This design was run with modified .lib files in place of the original ASAP7 PDK's. Gate delays, capacitances and power were changed (see the excerpt below), so these are not the results of the original ASAP7. The PDK's .lef, .gds and wire RC files are unchanged.

**src/rtl/mc_ctrl_if.sv**
```systemverilog
// Control/status bundle between the multi-cycle controller and the datapath.
// The IR fields, flags and ready inputs flow into the controller; enables, selects and debug state flow out.
interface mc_ctrl_if;
    logic [5:0] op;
    logic [5:0] funct;
    logic       zero;
    logic       imem_rdy;
    logic       dmem_rdy;

    logic       PCWr;
    logic [1:0] NPCOp;
    logic       IRWr;
    logic       RFWr;
    logic       DMWr;
    logic       DMRd;
    logic       ALUSrc;
    logic [1:0] ALUOp;
    logic [1:0] EXTOp;
    logic [1:0] WRSel;
    logic [1:0] WDSel;
    logic       illegal;
    logic [3:0] state;

    // Datapath / stimulus side
    modport master (
        output op, funct, zero, imem_rdy, dmem_rdy,
        input  PCWr, NPCOp, IRWr, RFWr, DMWr, DMRd, ALUSrc, ALUOp,
               EXTOp, WRSel, WDSel, illegal, state
    );

    // Controller side
    modport slave (
        input  op, funct, zero, imem_rdy, dmem_rdy,
        output PCWr, NPCOp, IRWr, RFWr, DMWr, DMRd, ALUSrc, ALUOp,
               EXTOp, WRSel, WDSel, illegal, state
    );
endinterface

```
**src/rtl/mc_ctrl.sv**
```systemverilog
// Multi-cycle main controller for the MIPS-subset CPU: sequences fetch, decode,
// execute, memory and write-back, with wait-states on both memories.
module mc_ctrl #(
    parameter int              ST_W        = 4,
    parameter logic [ST_W-1:0] RESET_STATE = '0
) (
    input logic       clk,
    input logic       rst,
    mc_ctrl_if.slave  ctl
);

    typedef enum logic [ST_W-1:0] {
        FETCH = 'd0,
        DCD   = 'd1,
        MA    = 'd2,
        MR    = 'd3,
        MWB   = 'd4,
        MW    = 'd5,
        EXE   = 'd6,
        AWB   = 'd7,
        BR    = 'd8,
        JMP   = 'd9
    } state_e;

    localparam logic [5:0] OP_RTYPE = 6'b000000;
    localparam logic [5:0] OP_ORI   = 6'b001101;
    localparam logic [5:0] OP_LUI   = 6'b001111;
    localparam logic [5:0] OP_LW    = 6'b100011;
    localparam logic [5:0] OP_SW    = 6'b101011;
    localparam logic [5:0] OP_BEQ   = 6'b000100;
    localparam logic [5:0] OP_J     = 6'b000010;
    localparam logic [5:0] OP_JAL   = 6'b000011;

    localparam logic [5:0] FN_ADDU  = 6'b100001;
    localparam logic [5:0] FN_SUBU  = 6'b100011;
    localparam logic [5:0] FN_AND   = 6'b100100;
    localparam logic [5:0] FN_OR    = 6'b100101;
    localparam logic [5:0] FN_SLT   = 6'b101010;
    localparam logic [5:0] FN_JR    = 6'b001000;

    localparam logic [1:0] NPC_PC4  = 2'b00;
    localparam logic [1:0] NPC_BR   = 2'b01;
    localparam logic [1:0] NPC_JMP  = 2'b10;
    localparam logic [1:0] NPC_REG  = 2'b11;

    localparam logic [1:0] ALU_ADD  = 2'b00;
    localparam logic [1:0] ALU_SUB  = 2'b01;
    localparam logic [1:0] ALU_OR   = 2'b10;
    localparam logic [1:0] ALU_FN   = 2'b11;

    localparam logic [1:0] EXT_ZERO = 2'b00;
    localparam logic [1:0] EXT_SIGN = 2'b01;
    localparam logic [1:0] EXT_HI   = 2'b10;

    localparam logic [1:0] WR_RT    = 2'b00;
    localparam logic [1:0] WR_RD    = 2'b01;
    localparam logic [1:0] WR_RA    = 2'b10;

    localparam logic [1:0] WD_ALU   = 2'b00;
    localparam logic [1:0] WD_MEM   = 2'b01;
    localparam logic [1:0] WD_PC    = 2'b10;

    state_e state_q;
    state_e state_d;

    // Instruction decode from the IR fields
    logic is_rtype_op;
    logic is_r_alu;
    logic is_jr;
    logic is_ori;
    logic is_lui;
    logic is_lw;
    logic is_sw;
    logic is_beq;
    logic is_j;
    logic is_jal;

    always_comb begin
        is_rtype_op = (ctl.op == OP_RTYPE);
        is_r_alu    = 1'b0;
        is_jr       = 1'b0;
        if (is_rtype_op) begin
            case (ctl.funct)
                FN_ADDU, FN_SUBU, FN_AND, FN_OR, FN_SLT: is_r_alu = 1'b1;
                FN_JR:                                   is_jr    = 1'b1;
                default: ;
            endcase
        end
        is_ori = (ctl.op == OP_ORI);
        is_lui = (ctl.op == OP_LUI);
        is_lw  = (ctl.op == OP_LW);
        is_sw  = (ctl.op == OP_SW);
        is_beq = (ctl.op == OP_BEQ);
        is_j   = (ctl.op == OP_J);
        is_jal = (ctl.op == OP_JAL);
    end

    // ALU setup shared by EXE and AWB so the result stays stable through write-back
    logic       exe_alu_src;
    logic [1:0] exe_alu_op;
    logic [1:0] exe_ext_op;

    always_comb begin
        exe_alu_src = 1'b0;
        exe_alu_op  = ALU_ADD;
        exe_ext_op  = EXT_ZERO;
        if (is_rtype_op) begin
            exe_alu_op  = ALU_FN;
        end else if (is_ori) begin
            exe_alu_src = 1'b1;
            exe_ext_op  = EXT_ZERO;
            exe_alu_op  = ALU_OR;
        end else if (is_lui) begin
            exe_alu_src = 1'b1;
            exe_ext_op  = EXT_HI;
            exe_alu_op  = ALU_ADD;
        end
    end

    always_ff @(posedge clk or posedge rst) begin
        if (rst) begin
            state_q <= state_e'(RESET_STATE);
        end else begin
            state_q <= state_d;
        end
    end

    logic       pc_wr;
    logic [1:0] npc_op;
    logic       ir_wr;
    logic       rf_wr;
    logic       dm_wr;
    logic       dm_rd;
    logic       alu_src;
    logic [1:0] alu_op;
    logic [1:0] ext_op;
    logic [1:0] wr_sel;
    logic [1:0] wd_sel;
    logic       illegal;

    always_comb begin
        state_d = state_q;
        pc_wr   = 1'b0;
        npc_op  = NPC_PC4;
        ir_wr   = 1'b0;
        rf_wr   = 1'b0;
        dm_wr   = 1'b0;
        dm_rd   = 1'b0;
        alu_src = 1'b0;
        alu_op  = ALU_ADD;
        ext_op  = EXT_ZERO;
        wr_sel  = WR_RT;
        wd_sel  = WD_ALU;
        illegal = 1'b0;

        case (state_q)
            FETCH: begin
                ir_wr  = ctl.imem_rdy;
                pc_wr  = ctl.imem_rdy;
                npc_op = NPC_PC4;
                if (ctl.imem_rdy) state_d = DCD;
            end

            DCD: begin
                if (is_lw || is_sw) begin
                    state_d = MA;
                end else if (is_r_alu || is_ori || is_lui) begin
                    state_d = EXE;
                end else if (is_beq) begin
                    state_d = BR;
                end else if (is_j || is_jal || is_jr) begin
                    state_d = JMP;
                end else begin
                    state_d = FETCH;
                    illegal = 1'b1;
                end
            end

            MA: begin
                alu_src = 1'b1;
                ext_op  = EXT_SIGN;
                alu_op  = ALU_ADD;
                if (is_lw)      state_d = MR;
                else if (is_sw) state_d = MW;
                else            state_d = FETCH;
            end

            MR: begin
                dm_rd   = 1'b1;
                alu_src = 1'b1;
                ext_op  = EXT_SIGN;
                alu_op  = ALU_ADD;
                if (ctl.dmem_rdy) state_d = MWB;
            end

            MWB: begin
                rf_wr   = 1'b1;
                wr_sel  = WR_RT;
                wd_sel  = WD_MEM;
                state_d = FETCH;
            end

            // The write strobe is held until the memory accepts it
            MW: begin
                dm_wr   = 1'b1;
                alu_src = 1'b1;
                ext_op  = EXT_SIGN;
                alu_op  = ALU_ADD;
                if (ctl.dmem_rdy) state_d = FETCH;
            end

            EXE: begin
                alu_src = exe_alu_src;
                alu_op  = exe_alu_op;
                ext_op  = exe_ext_op;
                state_d = AWB;
            end

            AWB: begin
                alu_src = exe_alu_src;
                alu_op  = exe_alu_op;
                ext_op  = exe_ext_op;
                rf_wr   = 1'b1;
                wd_sel  = WD_ALU;
                wr_sel  = is_rtype_op ? WR_RD : WR_RT;
                state_d = FETCH;
            end

            BR: begin
                alu_src = 1'b0;
                alu_op  = ALU_SUB;
                ext_op  = EXT_SIGN;
                npc_op  = NPC_BR;
                pc_wr   = ctl.zero;
                state_d = FETCH;
            end

            // PC already holds PC+4 here, which is what jal links into $31
            JMP: begin
                pc_wr = 1'b1;
                if (is_jr) begin
                    npc_op = NPC_REG;
                end else begin
                    npc_op = NPC_JMP;
                end
                if (is_jal) begin
                    rf_wr  = 1'b1;
                    wr_sel = WR_RA;
                    wd_sel = WD_PC;
                end
                state_d = FETCH;
            end

            default: state_d = FETCH;
        endcase
    end

    // Write enables are masked while reset is held so nothing commits mid-instruction
    assign ctl.PCWr    = pc_wr   & ~rst;
    assign ctl.IRWr    = ir_wr   & ~rst;
    assign ctl.RFWr    = rf_wr   & ~rst;
    assign ctl.DMWr    = dm_wr   & ~rst;
    assign ctl.DMRd    = dm_rd   & ~rst;
    assign ctl.illegal = illegal & ~rst;
    assign ctl.NPCOp   = npc_op;
    assign ctl.ALUSrc  = alu_src;
    assign ctl.ALUOp   = alu_op;
    assign ctl.EXTOp   = ext_op;
    assign ctl.WRSel   = wr_sel;
    assign ctl.WDSel   = wd_sel;
    assign ctl.state   = 4'(state_q);

endmodule

```
**src/flat_wrapper.sv**
```systemverilog
// flat-port wrapper written by rule: the top's interface ports become plain ports
module mc_ctrl_flat 
#(
    parameter int              ST_W        = 4,
    parameter logic [ST_W-1:0] RESET_STATE = '0
)
  (clk, rst, ctl_op, ctl_funct, ctl_zero, ctl_imem_rdy, ctl_dmem_rdy, ctl_PCWr, ctl_NPCOp, ctl_IRWr, ctl_RFWr, ctl_DMWr, ctl_DMRd, ctl_ALUSrc, ctl_ALUOp, ctl_EXTOp, ctl_WRSel, ctl_WDSel, ctl_illegal, ctl_state);
  mc_ctrl_if ctl_i ();
  input logic clk;
  input logic rst;
  input wire logic [$bits(ctl_i.op)-1:0] ctl_op;
  input wire logic [$bits(ctl_i.funct)-1:0] ctl_funct;
  input wire logic [$bits(ctl_i.zero)-1:0] ctl_zero;
  input wire logic [$bits(ctl_i.imem_rdy)-1:0] ctl_imem_rdy;
  input wire logic [$bits(ctl_i.dmem_rdy)-1:0] ctl_dmem_rdy;
  output wire logic [$bits(ctl_i.PCWr)-1:0] ctl_PCWr;
  output wire logic [$bits(ctl_i.NPCOp)-1:0] ctl_NPCOp;
  output wire logic [$bits(ctl_i.IRWr)-1:0] ctl_IRWr;
  output wire logic [$bits(ctl_i.RFWr)-1:0] ctl_RFWr;
  output wire logic [$bits(ctl_i.DMWr)-1:0] ctl_DMWr;
  output wire logic [$bits(ctl_i.DMRd)-1:0] ctl_DMRd;
  output wire logic [$bits(ctl_i.ALUSrc)-1:0] ctl_ALUSrc;
  output wire logic [$bits(ctl_i.ALUOp)-1:0] ctl_ALUOp;
  output wire logic [$bits(ctl_i.EXTOp)-1:0] ctl_EXTOp;
  output wire logic [$bits(ctl_i.WRSel)-1:0] ctl_WRSel;
  output wire logic [$bits(ctl_i.WDSel)-1:0] ctl_WDSel;
  output wire logic [$bits(ctl_i.illegal)-1:0] ctl_illegal;
  output wire logic [$bits(ctl_i.state)-1:0] ctl_state;
  assign ctl_i.op = ctl_op;
  assign ctl_i.funct = ctl_funct;
  assign ctl_i.zero = ctl_zero;
  assign ctl_i.imem_rdy = ctl_imem_rdy;
  assign ctl_i.dmem_rdy = ctl_dmem_rdy;
  assign ctl_PCWr = ctl_i.PCWr;
  assign ctl_NPCOp = ctl_i.NPCOp;
  assign ctl_IRWr = ctl_i.IRWr;
  assign ctl_RFWr = ctl_i.RFWr;
  assign ctl_DMWr = ctl_i.DMWr;
  assign ctl_DMRd = ctl_i.DMRd;
  assign ctl_ALUSrc = ctl_i.ALUSrc;
  assign ctl_ALUOp = ctl_i.ALUOp;
  assign ctl_EXTOp = ctl_i.EXTOp;
  assign ctl_WRSel = ctl_i.WRSel;
  assign ctl_WDSel = ctl_i.WDSel;
  assign ctl_illegal = ctl_i.illegal;
  assign ctl_state = ctl_i.state;
  mc_ctrl #(.ST_W(ST_W), .RESET_STATE(RESET_STATE)) u_core (.clk(clk), .rst(rst), .ctl(ctl_i));
endmodule
```
**config.mk**
```make
export PLATFORM = asap7
export DESIGN_NAME = mc_ctrl_flat
export DESIGN_NICKNAME = d
export VERILOG_FILES = /design/src/rtl/mc_ctrl_if.sv /design/src/rtl/mc_ctrl.sv /design/src/flat_wrapper.sv
export SDC_FILE = /design/constraint.sdc
export NUM_CORES = 1
export LEC_CHECK = 0
export ABC_AREA = 1
export CORE_MARGIN = 1
export CORE_UTILIZATION = 50
export CORNER = TC
export DETAILED_ROUTE_END_ITERATION = 12
export DONT_BUFFER_PORTS = 1
export PLACE_DENSITY_LB_ADDON = 0.25
export SLEW_MARGIN = 0
export SYNTH_ARGS = -nofsm -noshare
export SYNTH_HDL_FRONTEND = slang
export SYNTH_SLANG_ARGS = --single-unit
export TC_NLDM_LIB_FILES = /design/modified/asap7sc7p5t_AO_RVT_TT_nldm_211120.lib /design/modified/asap7sc7p5t_INVBUF_RVT_TT_nldm_220122.lib /design/modified/asap7sc7p5t_OA_RVT_TT_nldm_211120.lib /design/modified/asap7sc7p5t_SIMPLE_RVT_TT_nldm_211120.lib /design/modified/asap7sc7p5t_SEQ_RVT_TT_nldm_220123.lib
```
**constraint.sdc**
```tcl
# times in ps, capacitances in fF
create_clock -name clk -period 410 [get_ports clk]
set_clock_uncertainty 10 [all_clocks]
set_input_delay 61.5 -clock clk [delete_from_list [all_inputs] [get_ports clk]]
set_output_delay 61.5 -clock clk [all_outputs]
set_load 3 [all_outputs]
```
**asap7_excerpts/config.mk**
```make
# From asap7/config.mk (excerpt)
# A value set with ?= is a default, which the design's own settings replace.
export DONT_USE_CELLS          = *x1p*_ASAP7* *xp*_ASAP7*
export DONT_USE_CELLS          += SDF* ICG*
export PLACE_DENSITY ?= 0.60
export MIN_ROUTING_LAYER       ?= M2
export MIN_CLK_ROUTING_LAYER   ?= M4
export MAX_ROUTING_LAYER       ?= M7
```
**asap7_excerpts/tech.lef**
```lef
# From asap7/lef/asap7_tech_1x_201209.lef (excerpt)
LAYER M1
  TYPE ROUTING ;
  DIRECTION VERTICAL ;
  PITCH 0.036 ;
  WIDTH 0.018 ;
END M1
LAYER M2
  TYPE ROUTING ;
  DIRECTION HORIZONTAL ;
  WIDTH 0.018 ;
  PITCH 0.045 0.036 ;
END M2
LAYER M3
  TYPE ROUTING ;
  DIRECTION VERTICAL ;
  PITCH 0.036 ;
  WIDTH 0.018 ;
END M3
LAYER M4
  TYPE ROUTING ;
  DIRECTION HORIZONTAL ;
  PITCH 0.048 ;
  WIDTH 0.024 ;
END M4
LAYER M5
  TYPE ROUTING ;
  DIRECTION VERTICAL ;
  PITCH 0.048 ;
  WIDTH 0.024 ;
END M5
LAYER M6
  TYPE ROUTING ;
  DIRECTION HORIZONTAL ;
  PITCH 0.064 ;
  WIDTH 0.032 ;
END M6
LAYER M7
  TYPE ROUTING ;
  DIRECTION VERTICAL ;
  PITCH 0.064 ;
  WIDTH 0.032 ;
  TYPE ROUTING ;
  DIRECTION VERTICAL ;
END M7
# From asap7/lef/asap7sc7p5t_28_R_1x_220121a.lef (excerpt)
SITE asap7sc7p5t
  CLASS CORE ;
  SIZE 0.054 BY 0.270 ;
END asap7sc7p5t
```
**asap7_excerpts/setRC.tcl**
```tcl
# From asap7/setRC.tcl (excerpt)
# Resistance in kohm and capacitance in fF, per um of wire. Final timing uses extracted values instead.
set_layer_rc -layer M2 -resistance 4.62311E-02 -capacitance 1.84542E-01
set_layer_rc -layer M3 -resistance 3.63251E-02 -capacitance 1.53955E-01
set_layer_rc -layer M4 -resistance 2.03083E-02 -capacitance 1.89434E-01
set_layer_rc -layer M5 -resistance 1.93005E-02 -capacitance 1.71593E-01
set_layer_rc -layer M6 -resistance 1.18619E-02 -capacitance 1.76146E-01
set_layer_rc -layer M7 -resistance 1.25311E-02 -capacitance 1.47030E-01
set_wire_rc -signal -resistance 3.23151E-02 -capacitance 1.73323E-01
set_wire_rc -clock -resistance 5.13971E-02 -capacitance 1.44549E-01
```
**asap7_excerpts/modified/cells.lib**
```liberty
/* modified .lib (not the original values) */
/* An excerpt, not the whole library; the values are the modified ones that the flow read. Cells:
   for some kinds of gate, the type with the most total area after synthesis (run 1). Some cells of
   the worst setup path after synthesis (run 1) are included. Delay tables are given for some arcs
   of that path, cut to the rows and columns near its slews and loads. The other tables are samples,
   cut to their first index points. Units and nominal conditions, the same in each file, are given
   once. Everything else is left out. */
/* /design/modified/asap7sc7p5t_AO_RVT_TT_nldm_211120.lib (modified) */
library (asap7sc7p5t_AO_RVT_TT_nldm_211120) {
  delay_model : table_lookup;
  capacitive_load_unit (1,ff);
  leakage_power_unit : "1pW";
  time_unit : "1ps";
  voltage_unit : "1V";
  nom_voltage : 0.7;
  lu_table_template (delay_template_7x7_x1) {
    variable_1 : input_net_transition;
    variable_2 : total_output_net_capacitance;
  }
  cell (AOI21x1_ASAP7_75t_R) {
    area : 0.11664;
    leakage_power () {
      value : 73.6362;
    }
    pin (Y) {
      direction : output;
      function : "(!A1 * !B) + (!A2 * !B)";
      max_capacitance : 23.04;
      timing () {
        related_pin : "A1";
        timing_sense : negative_unate;
        timing_type : combinational;
        cell_rise (delay_template_7x7_x1) {
          index_1 ("5, 10");
          index_2 ("0.36, 0.72, 1.44");
          values ( \
            "13.1584, 15.6192, 20.3475", \
            "15.1669, 17.6043, 22.361" \
          );
        }
      }
    }
    pin (A1) {
      direction : input;
      capacitance : 1.03464;
    }
    pin (A2) {
      direction : input;
      capacitance : 0.895859;
    }
    pin (B) {
      direction : input;
      capacitance : 1.05496;
    }
  }
}
/* /design/modified/asap7sc7p5t_INVBUF_RVT_TT_nldm_220122.lib (modified) */
library (asap7sc7p5t_INVBUF_RVT_TT_nldm_211120) {
  lu_table_template (delay_template_7x7_x1) {
    variable_1 : input_net_transition;
    variable_2 : total_output_net_capacitance;
  }
  power_lut_template (power_template_7x7_x1) {
    variable_1 : input_transition_time;
    variable_2 : total_output_net_capacitance;
  }
  cell (BUFx6f_ASAP7_75t_R) {
    area : 0.1458;
    leakage_power () {
      value : 204.636;
    }
    pin (Y) {
      direction : output;
      function : "A";
      max_capacitance : 184.32;
      timing () {
        related_pin : "A";
        timing_sense : positive_unate;
        timing_type : combinational;
        cell_rise (delay_template_7x7_x1) {
          index_1 ("10, 20, 40");
          index_2 ("2.88, 5.76");
          values ( \
            "20.3607, 23.3571", \
            "24.4596, 27.4439", \
            "30.6408, 33.7165" \
          );
        }
      }
    }
    pin (A) {
      direction : input;
      capacitance : 1.23896;
    }
  }
  cell (INVx1_ASAP7_75t_R) {
    area : 0.04374;
    leakage_power () {
      value : 22.5099;
    }
    pin (Y) {
      direction : output;
      function : "!A";
      max_capacitance : 46.08;
      internal_power () {
        related_pin : "A";
        rise_power (power_template_7x7_x1) {
          index_1 ("5, 10, 20");
          index_2 ("0.72, 1.44, 2.88");
          values ( \
            "0.0644353, 0.0661212, 0.0672602", \
            "0.0616056, 0.0631961, 0.0636832", \
            "0.0606134, 0.0616189, 0.0636175" \
          );
        }
      }
    }
    pin (A) {
      direction : input;
      capacitance : 0.495942;
    }
  }
  cell (INVx6_ASAP7_75t_R) {
    area : 0.11664;
    pin (Y) {
      direction : output;
      function : "!A";
      max_capacitance : 368.64;
      timing () {
        related_pin : "A";
        timing_sense : negative_unate;
        timing_type : combinational;
        cell_rise (delay_template_7x7_x1) {
          index_1 ("80, 160, 320");
          index_2 ("5.76, 11.52");
          values ( \
            "21.8234, 29.9091", \
            "29.3937, 40.5842", \
            "39.9186, 55.3726" \
          );
        }
      }
    }
    pin (A) {
      direction : input;
      capacitance : 2.78595;
    }
  }
}
/* /design/modified/asap7sc7p5t_OA_RVT_TT_nldm_211120.lib (modified) */
library (asap7sc7p5t_OA_RVT_TT_nldm_211120) {
  lu_table_template (delay_template_7x7_x1) {
    variable_1 : input_net_transition;
    variable_2 : total_output_net_capacitance;
  }
  cell (OA21x2_ASAP7_75t_R) {
    area : 0.10206;
    pin (Y) {
      direction : output;
      function : "(A1 * B) + (A2 * B)";
      max_capacitance : 92.16;
      timing () {
        related_pin : "A1";
        timing_sense : positive_unate;
        timing_type : combinational;
        cell_rise (delay_template_7x7_x1) {
          index_1 ("10, 20, 40");
          index_2 ("2.88, 5.76");
          values ( \
            "47.9952, 59.6624", \
            "53.9343, 65.622", \
            "64.2669, 75.923" \
          );
        }
      }
    }
    pin (A1) {
      direction : input;
      capacitance : 0.471481;
    }
    pin (A2) {
      direction : input;
      capacitance : 0.497157;
    }
    pin (B) {
      direction : input;
      capacitance : 0.486756;
    }
  }
  cell (OAI21x1_ASAP7_75t_R) {
    area : 0.11664;
    leakage_power () {
      value : 123.275;
    }
    pin (Y) {
      direction : output;
      function : "(!A1 * !A2) + (!B)";
      max_capacitance : 46.08;
    }
    pin (A1) {
      direction : input;
      capacitance : 0.94554;
    }
    pin (A2) {
      direction : input;
      capacitance : 0.809622;
    }
    pin (B) {
      direction : input;
      capacitance : 1.06309;
    }
  }
}
/* /design/modified/asap7sc7p5t_SIMPLE_RVT_TT_nldm_211120.lib (modified) */
library (asap7sc7p5t_SIMPLE_RVT_TT_nldm_211120) {
  lu_table_template (delay_template_7x7_x1) {
    variable_1 : input_net_transition;
    variable_2 : total_output_net_capacitance;
  }
  power_lut_template (power_template_7x7_x1) {
    variable_1 : input_transition_time;
    variable_2 : total_output_net_capacitance;
  }
  cell (AND2x2_ASAP7_75t_R) {
    area : 0.08748;
    leakage_power () {
      value : 76.3909;
    }
    pin (Y) {
      direction : output;
      function : "(A * B)";
      max_capacitance : 92.16;
    }
    pin (A) {
      direction : input;
      capacitance : 0.386661;
    }
    pin (B) {
      direction : input;
      capacitance : 0.421058;
    }
  }
  cell (AND4x1_ASAP7_75t_R) {
    area : 0.10206;
    pin (Y) {
      direction : output;
      function : "(A * B * C * D)";
      max_capacitance : 46.08;
      timing () {
        related_pin : "A";
        timing_sense : positive_unate;
        timing_type : combinational;
        cell_rise (delay_template_7x7_x1) {
          index_1 ("10, 20, 40");
          index_2 ("0.72, 1.44, 2.88");
          values ( \
            "39.3942, 45.3616, 55.3002", \
            "43.1424, 49.0529, 59.0313", \
            "50.5441, 56.5443, 66.5303" \
          );
        }
      }
    }
    pin (A) {
      direction : input;
      capacitance : 0.475696;
    }
    pin (B) {
      direction : input;
      capacitance : 0.442017;
    }
    pin (C) {
      direction : input;
      capacitance : 0.439443;
    }
    pin (D) {
      direction : input;
      capacitance : 0.454223;
    }
  }
  cell (NAND2x1_ASAP7_75t_R) {
    area : 0.08748;
    leakage_power () {
      value : 68.4266;
    }
    pin (Y) {
      direction : output;
      function : "(!A) + (!B)";
      max_capacitance : 46.08;
    }
    pin (A) {
      direction : input;
      capacitance : 0.980281;
    }
    pin (B) {
      direction : input;
      capacitance : 0.980428;
    }
  }
  cell (NAND2x2_ASAP7_75t_R) {
    area : 0.1458;
    pin (Y) {
      direction : output;
      function : "(!A) + (!B)";
      max_capacitance : 92.16;
      timing () {
        related_pin : "B";
        timing_sense : negative_unate;
        timing_type : combinational;
        cell_fall (delay_template_7x7_x1) {
          index_1 ("20, 40");
          index_2 ("2.88, 5.76");
          values ( \
            "20.5756, 27.7159", \
            "26.4528, 36.1739" \
          );
        }
      }
    }
    pin (A) {
      direction : input;
      capacitance : 1.90283;
    }
    pin (B) {
      direction : input;
      capacitance : 2.01912;
    }
  }
  cell (NOR2x1_ASAP7_75t_R) {
    area : 0.08748;
    leakage_power () {
      value : 34.4664;
    }
    pin (Y) {
      direction : output;
      function : "(!A * !B)";
      max_capacitance : 46.08;
      timing () {
        related_pin : "A";
        timing_sense : negative_unate;
        timing_type : combinational;
        cell_rise (delay_template_7x7_x1) {
          index_1 ("5, 10");
          index_2 ("0.72, 1.44, 2.88");
          values ( \
            "15.0987, 19.6631, 28.6548", \
            "17.5449, 22.1452, 31.1837" \
          );
        }
      }
    }
    pin (A) {
      direction : input;
      capacitance : 0.951292;
    }
    pin (B) {
      direction : input;
      capacitance : 0.966321;
    }
  }
  cell (OR3x1_ASAP7_75t_R) {
    area : 0.08748;
    leakage_power () {
      value : 40.5025;
    }
    pin (Y) {
      direction : output;
      function : "(A) + (B) + (C)";
      max_capacitance : 46.08;
      internal_power () {
        related_pin : "C";
        rise_power (power_template_7x7_x1) {
          index_1 ("5, 10, 20");
          index_2 ("0.72, 1.44, 2.88");
          values ( \
            "0.0637549, 0.0664224, 0.0687238", \
            "0.0614043, 0.0640222, 0.0667412", \
            "0.0589576, 0.0610046, 0.0632417" \
          );
        }
      }
    }
    pin (A) {
      direction : input;
      capacitance : 0.66249;
    }
    pin (B) {
      direction : input;
      capacitance : 0.619429;
    }
    pin (C) {
      direction : input;
      capacitance : 0.61975;
    }
  }
  cell (OR3x2_ASAP7_75t_R) {
    area : 0.10206;
    pin (Y) {
      direction : output;
      function : "(A) + (B) + (C)";
      max_capacitance : 92.16;
      timing () {
        related_pin : "A";
        timing_sense : positive_unate;
        timing_type : combinational;
        cell_fall (delay_template_7x7_x1) {
          index_1 ("10, 20, 40");
          index_2 ("1.44, 2.88, 5.76");
          values ( \
            "33.4255, 37.5312, 44.0873", \
            "35.9951, 40.0967, 46.657", \
            "42.0516, 46.1346, 52.6825" \
          );
        }
      }
    }
    pin (A) {
      direction : input;
      capacitance : 0.662435;
    }
    pin (B) {
      direction : input;
      capacitance : 0.617245;
    }
    pin (C) {
      direction : input;
      capacitance : 0.650126;
    }
  }
  cell (TIEHIx1_ASAP7_75t_R) {
    area : 0.04374;
    leakage_power () {
      value : 0.499795;
    }
    pin (H) {
      direction : output;
      function : "1";
    }
  }
}
/* /design/modified/asap7sc7p5t_SEQ_RVT_TT_nldm_220123.lib (modified) */
library (asap7sc7p5t_SEQ_RVT_TT_nldm_220123) {
  lu_table_template (delay_template_7x7) {
    variable_1 : input_net_transition;
    variable_2 : total_output_net_capacitance;
  }
  power_lut_template (passive_power_template_7x1) {
    variable_1 : input_transition_time;
  }
  cell (DFFASRHQNx1_ASAP7_75t_R) {
    area : 0.37908;
    leakage_power () {
      value : 152.934;
    }
    pin (QN) {
      direction : output;
      function : "IQN";
      max_capacitance : 46.08;
      timing () {
        related_pin : "CLK";
        timing_sense : non_unate;
        timing_type : rising_edge;
        cell_fall (delay_template_7x7) {
          index_1 ("5, 10, 20");
          index_2 ("2.88, 5.76, 11.52");
          values ( \
            "105.529, 126.613, 160.548", \
            "108.244, 129.328, 163.271", \
            "113.521, 134.608, 168.554" \
          );
        }
      }
    }
    pin (CLK) {
      direction : input;
      capacitance : 0.472157;
      internal_power () {
        when : "(!D * !RESETN * !SETN * !QN)";
        rise_power (passive_power_template_7x1) {
          index_1 ("5, 10, 20");
          values ( \
            "0.19492, 0.192799, 0.189236" \
          );
        }
      }
    }
    pin (D) {
      direction : input;
      capacitance : 0.572913;
    }
    pin (RESETN) {
      direction : input;
      capacitance : 0.754586;
    }
    pin (SETN) {
      direction : input;
      capacitance : 1.10104;
    }
    ff (IQN,IQNN) {
      clear : "!SETN";
      clocked_on : "CLK";
      next_state : "!D";
      preset : "!RESETN";
    }
  }
}
```
The following results are with the modified .lib, not the original.
The excerpt's cells in the synthesized netlist (run 1):

Cells by type
* OR3x1: count 28, total area 2.449 um^2
* DFFASRHQNx1: count 4, total area 1.516 um^2
* INVx1: count 28, total area 1.225 um^2
* NAND2x1: count 9, total area 0.787 um^2
* NOR2x1: count 9, total area 0.787 um^2
* AOI21x1: count 6, total area 0.700 um^2
* OAI21x1: count 5, total area 0.583 um^2
* AND2x2: count 4, total area 0.350 um^2
* BUFx6f: count 2, total area 0.292 um^2
* NAND2x2: count 2, total area 0.292 um^2
* INVx6: count 1, total area 0.117 um^2
* AND4x1: count 1, total area 0.102 um^2
* OA21x2: count 1, total area 0.102 um^2
* OR3x2: count 1, total area 0.102 um^2
* TIEHIx1: count 1, total area 0.044 um^2
* types not in the excerpt (10): count 18, total area 1.750 um^2
* all cells: count 120, total area 11.197 um^2

Slew, load and delay along the worst setup path after synthesis (run 1):

No wires, ideal clock.

* kind: register to output
* launch clock arrival: 0.0 ps

Arc by arc
* DFFASRHQNx1: timing arc CLK->QN, edges rise->fall, slew at the input 0.0 ps, output load 6.66 fF, arc delay 129.2 ps
* INVx6: timing arc A->Y, edges fall->rise, slew at the input 97.3 ps, output load 6.75 fF, arc delay 25.0 ps
* NAND2x2: timing arc B->Y, edges rise->fall, slew at the input 29.5 ps, output load 2.95 fF, arc delay 23.6 ps
* OR3x2: timing arc A->Y, edges fall->fall, slew at the input 27.4 ps, output load 2.80 fF, arc delay 42.1 ps
* INVx4: timing arc A->Y, edges fall->rise, slew at the input 20.1 ps, output load 4.00 fF, arc delay 12.0 ps
* AND4x1: timing arc A->Y, edges rise->rise, slew at the input 13.5 ps, output load 1.24 fF, arc delay 45.0 ps
* BUFx6f: timing arc A->Y, edges rise->rise, slew at the input 27.5 ps, output load 4.02 fF, arc delay 28.0 ps
* OA21x2: timing arc A1->Y, edges rise->rise, slew at the input 13.4 ps, output load 3.00 fF, arc delay 50.5 ps

* arrival time: 355.3 ps
* data required time: 338.5 ps
* path slack: -16.8 ps

The following results are with the modified .lib, not the original.
==> run_results.csv, run 1 <==
group,metric,value,unit
power_and_ir_drop,vdd_ir_drop_max,0.00538,V
worst_setup_path,arrival,353,ps
layout,largest_register_ffs,4,
timing,hold_violations,0,
clocking,clock_path_buffers,2,
timing,min_period,424,ps
floorplan,die_w,6.73,µm
clocking,clk_latency,43,ps
timing,setup_viol,1,
worst_setup_path,crit_required,339,ps
floorplan,dieHeight,6.73,µm
grt,grt_pass1_vias,1015,
timing,drv_slew,0,
timing,tightest_slew,78.7,ps
run_status,outcome,"finished, violations left",
clocking,clock-root-buffer,"BUFx2",
yosys,syn_area,11.2,µm²
placed_design,gp_congestion,0.520,
placed_design,dp_hpwl,213,µm
clocking,htreeDepth,1,
run,drv_cap,0,
clocking,cts_num_sinks,4,
routing,dr.pass1.iters,2,
routing,vias,1020,
worst_setup_path,cp_max_fo,5,
floorplan,dieArea,45.3,µm²
power_and_ir_drop,power.density,9630,mW/mm²
routing,via_per_inst,5.70,
clocking,cts_tree,"done",
clocking,numCtsBuffers,3,
yosys,yosysTopAreaCell,"OR3x1",
floorplan,core,21.6,µm²
yosys,syn_inst,120,
worst_setup_path,crit_type,"register to output pin",
grt,grt_pass1_wl,412,µm
worst_hold_path,hold_class,"primary input to async pin",
grt,grt_overflow,0,
yosys,synth_seq_cells,4,
layout,area_growth,28.1,%
routing,ant_nets,0,
power_and_ir_drop,total_power,138,µW
routing,wl_per_cell,1.42,µm
floorplan,rows,17,
layout,final_util,0.665,
floorplan,ios,38,
power_and_ir_drop,p_leak,0.00671,µW
worst_setup_path,critical_path.endpoint_type,"output pin",
placed_design,dp_slack,7.63,ps
placed_design,numPortBuffers,0,
yosys,synth_area_leaders,"OR3x1 (22%), DFFASRHQNx1 (14%), INVx1 (11%), NAND2x1 (7.0%), NOR2x1 (7.0%)",
clocking,clk_pin_slew_worst_paths,12,ps
timing,finalCritPeriodShare,1.03,
timing,fmax,2360,MHz
yosys,synth_sequential_area_ratio,0.135,
layout,drive_gt1_frac,0.338,
timing,slew_headroom,0.754,
yosys,synth.distinct_cells,25,
yosys,synth_commonest_cells,"INVx1 (28), OR3x1 (28), NAND2x1 (9), NOR2x1 (9)",
layout,insertedDiodeCount,0,
grt,grt_max_degree,8,
timing,rsz0062_at_grt,"true",
floorplan,initial_core_util,0.519,
yosys,synth_top_area_frac,0.219,
timing,fin_ws,-14.1,ps
routing,wirelength,254,µm
layout,finalNonFillerCells,179,
routing,route.detailed.drc,0,
yosys,synthFlopType,"DFFASRHQNx1",
placed_design,placed_cells,161,
layout,layout.nets,164,
yosys,avgSynthCellArea,0.0933,µm²
worst_setup_path,start_kind,"register",
yosys,async_flop_share,1.00,
yosys,ys_warn_count,1,
run_status,failed_checks,"negative setup slack",
grt,track_usage,0.0720,
routing,drt_iter0_drc,21,
timing,tns,-14.1,ps
[through the flow]
stage          hold slack, ps  instance area (µm²)
2_1_floorplan            28.2                 11.3
3_3_place_gp             31.6                 12.6
3_5_place_dp             32.3                 12.6
4_1_cts                  5.25                 14.1
5_1_grt                  5.69                 14.3
6_report                 5.53                 14.3
[report_power, final]
group | internal [µW] | total [µW] | switching [µW]
clock | 6.15 | 10.7 | 4.53
combinational | 42.9 | 115 | 71.9
sequential | 11.3 | 12.8 | 1.45
total | 60.3 | 138 | 77.9
[layout make-up]
type	instances	area, µm²
Fill cell	131	7.22
Tap cell	34	0.991
Timing Repair Buffer	22	1.97
Sequential cell	4	1.52
Tie cell	4	0.175
Inverter	31	1.55
Clock buffer	3	0.219
Multi-Input combinational cell	81	7.93
[layout by cell type, fill, tap and decap left out]
| cell | instances |
|---|---|
| AOI21x1 | 6 |
| NOR2x1 | 7 |
| OR2x4 | 1 |
| DFFASRHQNx1 | 4 |
| NOR2x2 | 3 |
| OR3x1 | 28 |
| AND2x2 | 4 |
| INVx6 | 1 |
| OR2x2 | 6 |
| BUFx2 | 4 |
| BUFx3 | 20 |
| OAI22x1 | 1 |
| AND4x1 | 1 |
| AND3x1 | 1 |
| OA21x2 | 1 |
| NAND2x2 | 3 |
| OR3x2 | 1 |
| AO21x2 | 1 |
| BUFx6f | 1 |
| INVx2 | 1 |
| INVx4 | 1 |
| INVx1 | 27 |
| INVx5 | 1 |
| OAI21x1 | 5 |
| AO21x1 | 2 |
| TIEHIx1 | 4 |
| OR4x1 | 2 |
| NAND2x1 | 8 |
[final timing paths]
kind | from | to | slack [ps] | cells after the start
max | u_core.ctl.state[0] | ctl_RFWr | -14 | 7
min | rst | u_core.ctl.state[0] | 6 | 2
max reg2reg | u_core.ctl.state[2] | u_core.ctl.state[1] | 27 | 8
min reg2reg | u_core.ctl.state[2] | u_core.ctl.state[2] | 129 | 3
max in group asynchronous | rst | u_core.ctl.state[3] | 364 | 2
min in group clk | ctl_imem_rdy | u_core.ctl.state[0] | 42 | 3
[kinds of logic after synthesis]
kind of cell    share of synthesized area
simple gates                        0.531
buf+inv                             0.169
other cells                       0.00391
compound gates                      0.160
flops                               0.135
[worst max-delay path, cell delays in order, from the launching register on]
cell and delay (ps):
DFFASRHQNx1 85, BUFx3 37, INVx6 13, NAND2x2 16, OR3x2 39, INVx4 12
AND4x1 47, OA21x2 59
[timing repair]
item                                   in CTS  in global routing
pin swaps                                   7                  8
setup buffers                              12                  2
setup endpoints to repair                   6                  5
hold buffers                                1                  0
gates resized for setup                     3                  2
endpoints found under the hold margin       4                  0
[per-layer routing]
| layer | share of wire | up-vias | GRT usage | wire length, µm |
|---|---|---|---|---|
| M7 | 0 | - | 0 | 0 |
| M6 | 0 | 0 | 0 | 0 |
| M5 | 0.051 | 0 | 0.0299 | 13 |
| M4 | 0.15 | 19 | 0.0253 | 38 |
| M3 | 0.49 | 71 | 0.162 | 125 |
| M2 | 0.30 | 506 | 0.131 | 76 |
| M1 | - | 424 | - | - |
Note: power is estimated with default switching activity, not from simulation.
==> inputs of run 2 (changes only) <==
==> constraint.sdc (replaced) <==
# times in ps, capacitances in fF
create_clock -name clk -period 490 [get_ports clk]
set_clock_uncertainty 10 [all_clocks]
set_input_delay 73.5 -clock clk [delete_from_list [all_inputs] [get_ports clk]]
set_output_delay 73.5 -clock clk [all_outputs]
set_load 3 [all_outputs]
The following results are with the modified .lib, not the original.
==> run 2 against run 1 <==
The flow now finishes without violations; final cell count shrank 9.5%; combinational power is 39% lower; final area is 12% lower; clock power is 13% lower; critical path depth decreased by 3; register-to-register slack gained 76 ps; first-iteration DRC count increased by 48%; worst setup slack better by 39 ps; wire length fell by 5.1%; count of clock-buffer cells in the layout unchanged; highest routed layer unchanged.
==> run_results.csv, run 2 (synthesis results as in run 1) <==
group,metric,value,unit
run_status,outcome,"complete, no violations",
routing,dr.max_layer_used,"M5",
placed_design,placed_cells,158,
layout,largest_register_ffs,4,
routing,wirelength,241,µm
routing,vias,940,
timing,tns,0,ps
timing,min_period,465,ps
clocking,clock_path_buffers,2,
power_and_ir_drop,power.density,7510,mW/mm²
timing,finalCritPeriodShare,0.950,
worst_setup_path,critical-path-slowest-cell,"DFFASRHQNx1",
floorplan,die_w,6.73,µm
routing,dr.pass1.iters,2,
layout,drive_gt1_frac,0.219,
placed_design,placed_cell_area,12.3,µm²
worst_setup_path,critical_path.endpoint_type,"output pin",
timing,fmax,2150,MHz
power_and_ir_drop,vdd_ir_drop_max,0.00377,V
timing,setup_viol,0,
worst_setup_path,cpPeakStageDelay,123,ps
routing,ant_nets,0,
routing,wl_per_cell,1.49,µm
timing,slew_headroom,0.660,
layout,final_cell_mix,"INVx1 (28), OR3x1 (28), NOR2x1 (9)",
clocking,htreeDepth,1,
placed_design,numPortBuffers,0,
clocking,clk_latency,44,ps
clocking,numCtsBuffers,3,
timing,tightest_slew,109,ps
floorplan,ios,38,
grt,grt_overflow,0,
routing,drt-m2-wl,67,µm
grt,grt_pass1_wl,393,µm
worst_hold_path,hold_class,"primary input to async pin",
floorplan,rows,17,
worst_setup_path,cp_max_fo,5,
layout,area_growth,13.0,%
floorplan,dieHeight,6.73,µm
clocking,cts_tree,"done",
worst_setup_path,start_kind,"register",
clocking,cts_setup_buffers,0,
floorplan,core,21.6,µm²
timing,drv_slew,0,
routing,m4_length,46,µm
routing,drt_iter0_drc,31,
routing,route.detailed.drc,0,
placed_design,gp_congestion,0.516,
timing,rsz0062_at_grt,"false",
worst_setup_path,crit_required,407,ps
run,drv_cap,0,
layout,finalNonFillerCells,162,
worst_setup_path,crit_type,"register to output pin",
clocking,cts_num_sinks,4,
power_and_ir_drop,total_power,95.0,µW
clocking,clk_pin_slew_worst_paths,13,ps
layout,insertedDiodeCount,0,
worst_setup_path,arrival,382,ps
layout,layout.nets,147,
timing,hold_violations,0,
floorplan,initial_core_util,0.519,
routing,m3WireLength,114,µm
routing,via_per_inst,5.80,
floorplan,dieArea,45.3,µm²
timing,whs,15.5,ps
grt,grt_pass1_vias,931,
power_and_ir_drop,p_leak,0.00530,µW
layout,stdcell_area,12.7,µm²
grt,track_usage,0.0693,
placed_design,dp_hpwl,216,µm
worst_setup_path,path_cells,"NAND2x1, NOR2x2, AO21x1, OA21x2",
clocking,clock-root-buffer,"BUFx2",
grt,grt_max_degree,8,
==> run 2: routing by layer <==
metal,global-route usage,vias up
M1,-,390
M6,0,0
M3,0.140,83
M4,0.0360,17
M7,0,-
M2,0.130,450
M5,0.0338,0
==> run 2: metrics by stage <==
stage	setup slack, ps	utilization
final	24.5	0.587
after global routing	10.3	0.587
after CTS	2.39	0.584
after detailed placement	54.1	0.571
after global placement	64.1	0.571
after floorplan	51.2	-
==> run 2: final cells by class <==
class / count / area, µm²
Multi-Input combinational cell: 81 / 7.80
Clock buffer: 3 / 0.219
Timing Repair Buffer: 5 / 0.423
Inverter: 31 / 1.53
Tap cell: 34 / 0.991
Tie cell: 4 / 0.175
Fill cell: 137 / 8.91
Sequential cell: 4 / 1.52
==> run 2: final timing paths <==
kind                                     start                  end  slack (ps)  depth (start not counted)
max in group asynchronous                  rst  u_core.ctl.state[3]         434                          2
max                        u_core.ctl.state[3]             ctl_RFWr          25                          4
max reg2reg                u_core.ctl.state[2]  u_core.ctl.state[1]         103                          6
min in group clk                  ctl_imem_rdy  u_core.ctl.state[0]          52                          3
min                                        rst  u_core.ctl.state[1]          16                          2
min reg2reg                u_core.ctl.state[2]  u_core.ctl.state[2]         144                          2
==> run 2: power by group <==
group | leakage, µW | switching [µW] | total (µW) | internal (µW)
sequential | 0.000338 | 6.27 | 15.8 | 9.50
combinational | 0.00486 | 48.6 | 70.0 | 21.4
clock | 0.000102 | 4.11 | 9.26 | 5.15
==> run 2: worst max-delay path, delay by kind of cell (launching register included) <==
kind            cells  cell delay (ps)
flops               1              123
simple gates        2              114
compound gates      2               99
==> run 2: repair_timing <==
item | 4_1_cts | 5_1_grt
hold buffers | 1 | 0
hold endpoints to repair | 4 | 0
gates resized for setup | 0 | 1
setup endpoints to repair | 0 | 1
==> inputs of run 3 (changes only) <==
--- a/config.mk
+++ b/config.mk
@@ -5,7 +5,7 @@
 export SDC_FILE = /design/constraint.sdc
 export NUM_CORES = 1
 export LEC_CHECK = 0
-export ABC_AREA = 1
+export ABC_AREA = 0
 export CORE_MARGIN = 1
 export CORE_UTILIZATION = 50
 export CORNER = TC
The following results are with the modified .lib, not the original.
==> run 3 against run 2 <==
Fmax decreased by 3.0%; final area decreased by 3.5%; synthesized area decreased by 3.9%; largest cell class unchanged.
==> run_results.csv, run 3 <==
group,metric,value,unit
grt,grt_pass1_wl,402,µm
yosys,yosysTopAreaCell,"DFFASRHQNx1",
worst_setup_path,cp_top_family,"flip-flops",
routing,dr.pass1.iters,2,
floorplan,initial_core_util,0.543,
yosys,async_flop_share,1.00,
worst_setup_path,r2r_cells,5,
worst_setup_path,cp_max_fo,7,
timing,slew_headroom,0.749,
clocking,cts_resized,0,
grt,grt_pass1_vias,971,
floorplan,dieHeight,6.64,µm
layout,insertedDiodeCount,0,
routing,ant_nets,0,
timing,rsz0062_at_grt,"false",
power_and_ir_drop,power.density,7960,mW/mm²
yosys,synth.distinct_cells,28,
clocking,clock-root-buffer,"BUFx2",
worst_setup_path,crit_type,"register to output pin",
routing,vias,1076,
floorplan,ios,38,
clocking,cts_num_sinks,4,
clocking,clock_path_buffers,2,
layout,nFillCells,127,
layout,drive_gt1_frac,0.217,
routing,wirelength,264,µm
floorplan,rows,16,
grt,track_usage,0.0707,
yosys,syn_area,10.8,µm²
clocking,clk_latency,44,ps
yosys,avgSynthCellArea,0.101,µm²
worst_setup_path,critPathBufInv,2,
run_status,outcome,"complete, no violations",
layout,layout.nets,134,
yosys,synth_area_leaders,"DFFASRHQNx1 (14%), AND4x1 (11%), AND3x1 (11%), AO21x1 (9.8%), INVx1 (5.7%)",
worst_setup_path,arrival,396,ps
worst_setup_path,rr_startpoint,"u_core.ctl.state[2]",
clocking,htreeDepth,1,
yosys,synth.most_common_cell,"INVx1",
clocking,numCtsBuffers,3,
worst_setup_path,path_cells,"BUFx3, INVx2, AND4x1, AO21x1, OA21x2",
floorplan,dieArea,44.1,µm²
timing,min_period,480,ps
timing,setup_viol,0,
timing,drv_slew,0,
power_and_ir_drop,p_leak,0.00525,µW
yosys,synth_top_area_frac,0.141,
routing,drt_iter0_drc,29,
placed_design,dp_hpwl,212,µm
placed_design,numPortBuffers,0,
layout,area_growth,13.6,%
timing,tns,0,ps
layout,mostFrequentLayoutCell,"INVx1",
layout,final_cell_mix,"INVx1 (14), AND3x1 (13), AND4x1 (12), AO21x1 (12), BUFx3 (10)",
yosys,synth_seq_cells,4,
timing,finalCritPeriodShare,0.979,
worst_hold_path,hold_class,"primary input to async pin",
worst_setup_path,start_kind,"register",
routing,wl_per_cell,1.80,µm
worst_setup_path,r2r_end,"u_core.ctl.state[0]",
routing,route.detailed.drc,0,
timing,hold_violations,0,
yosys,ys_warn_count,1,
worst_setup_path,critical_path.endpoint_type,"output pin",
placed_design,gp_congestion,0.483,
worst_setup_path,ff2ff_setup_slack,62,ps
power_and_ir_drop,vdd_ir_drop_max,0.00239,V
worst_setup_path,crit_required,407,ps
yosys,synth_sequential_area_ratio,0.141,
floorplan,core,19.8,µm²
worst_setup_path,critical-path-slowest-cell,"DFFASRHQNx1",
yosys,synthFlopType,"DFFASRHQNx1",
layout,largest_register_ffs,4,
floorplan,die_w,6.64,µm
yosys,synth_commonest_cells,"INVx1 (14), AND3x1 (13), AND4x1 (12), AO21x1 (12)",
grt,grt_max_degree,13,
clocking,cts_tree,"done",
worst_setup_path,cpPeakStageDelay,117,ps
timing,whs,17.8,ps
clocking,clk_pin_slew_worst_paths,12,ps
grt,grt_overflow,0,
yosys,syn_inst,107,
timing,fmax,2080,MHz
timing,tightest_slew,80.2,ps
routing,via_per_inst,7.32,
run,drv_cap,0,
-- run 3: cell count changes in the layout (fill, tap and decap cells not counted), moves of 6 or more --
cell	previous run	this run
AO21x1	3	12
OR2x2	6	0
AND3x1	1	13
OR3x1	28	3
AND4x1	1	12
BUFx3	4	10
INVx1	28	14
-- run 3: area by class of cell --
class,instances,area [µm²],area share
tie cells,4,0.175,0.0143
clock buffers,3,0.219,0.0179
repair buffers,11,0.948,0.0776
well taps,32,0.933,0.0764
flip-flops and latches,4,1.52,0.124
multi-input cells,77,7.67,0.628
inverters,16,0.758,0.0621
-- run 3: worst max path at each step --
| stage | start | to | slack, ps | depth (start not counted) |
|---|---|---|---|---|
| 5_1_grt | u_core.ctl.state[2] | ctl_RFWr | 0.2 | 5 |
| 3_5_place_dp | u_core.ctl.state[2] | ctl_RFWr | 63 | 5 |
| 2_1_floorplan | u_core.ctl.state[0] | ctl_RFWr | 33 | 7 |
| 4_1_cts | u_core.ctl.state[2] | ctl_RFWr | 13 | 5 |
| 6_report | u_core.ctl.state[2] | ctl_RFWr | 10 | 5 |
| 3_3_place_gp | u_core.ctl.state[0] | u_core.ctl.state[0] | 59 | 6 |
-- run 3: cells by family after synthesis --
family                 Yosys count  synth area share
other                            1           0.00407
buffers and inverters           25             0.142
DFF                              4             0.141
and+or+nand+nor                 47             0.404
AOI/OAI and AO/OA               30             0.309
-- run 3: stage by stage --
step                std cells  power, µW  cell area [µm²]  setup WS [ps]   util
floorplan                 110       76.7             10.9           33.1      -
global placement          141       85.3             11.8           59.4  0.593
detailed placement        141       85.2             11.8           62.8  0.593
CTS                       145       94.3             12.0           12.9  0.607
global route              147        101             12.2          0.182  0.616
finish                    147       97.2             12.2           10.1  0.616
-- run 3: per-layer routing --
| metal | vias to the layer above | track usage | wire length [µm] |
|---|---|---|---|
| M7 | - | 0 | 0 |
| M6 | 0 | 0 | 0 |
| M5 | 0 | 0.0271 | 17 |
| M4 | 24 | 0.0431 | 49 |
| M3 | 104 | 0.138 | 117 |
| M2 | 547 | 0.139 | 80 |
| M1 | 401 | - | - |
-- run 3: what timing repair did --
| item | in CTS | in global routing |
|---|---|---|
| setup buffers | 0 | 2 |
| hold buffers | 1 | 0 |
| endpoints found under the setup margin | 0 | 2 |
| hold endpoints to repair | 4 | 0 |
-- run 3: where the power goes --
group / switching, µW / leakage [µW] / total, µW / internal (µW)
logic: 47.0 / 0.00481 / 75.2 / 28.2
registers: 3.60 / 0.000337 / 13.1 / 9.46
clock network: 3.77 / 0.000102 / 8.91 / 5.14
total: 54.4 / 0.00525 / 97.2 / 42.8
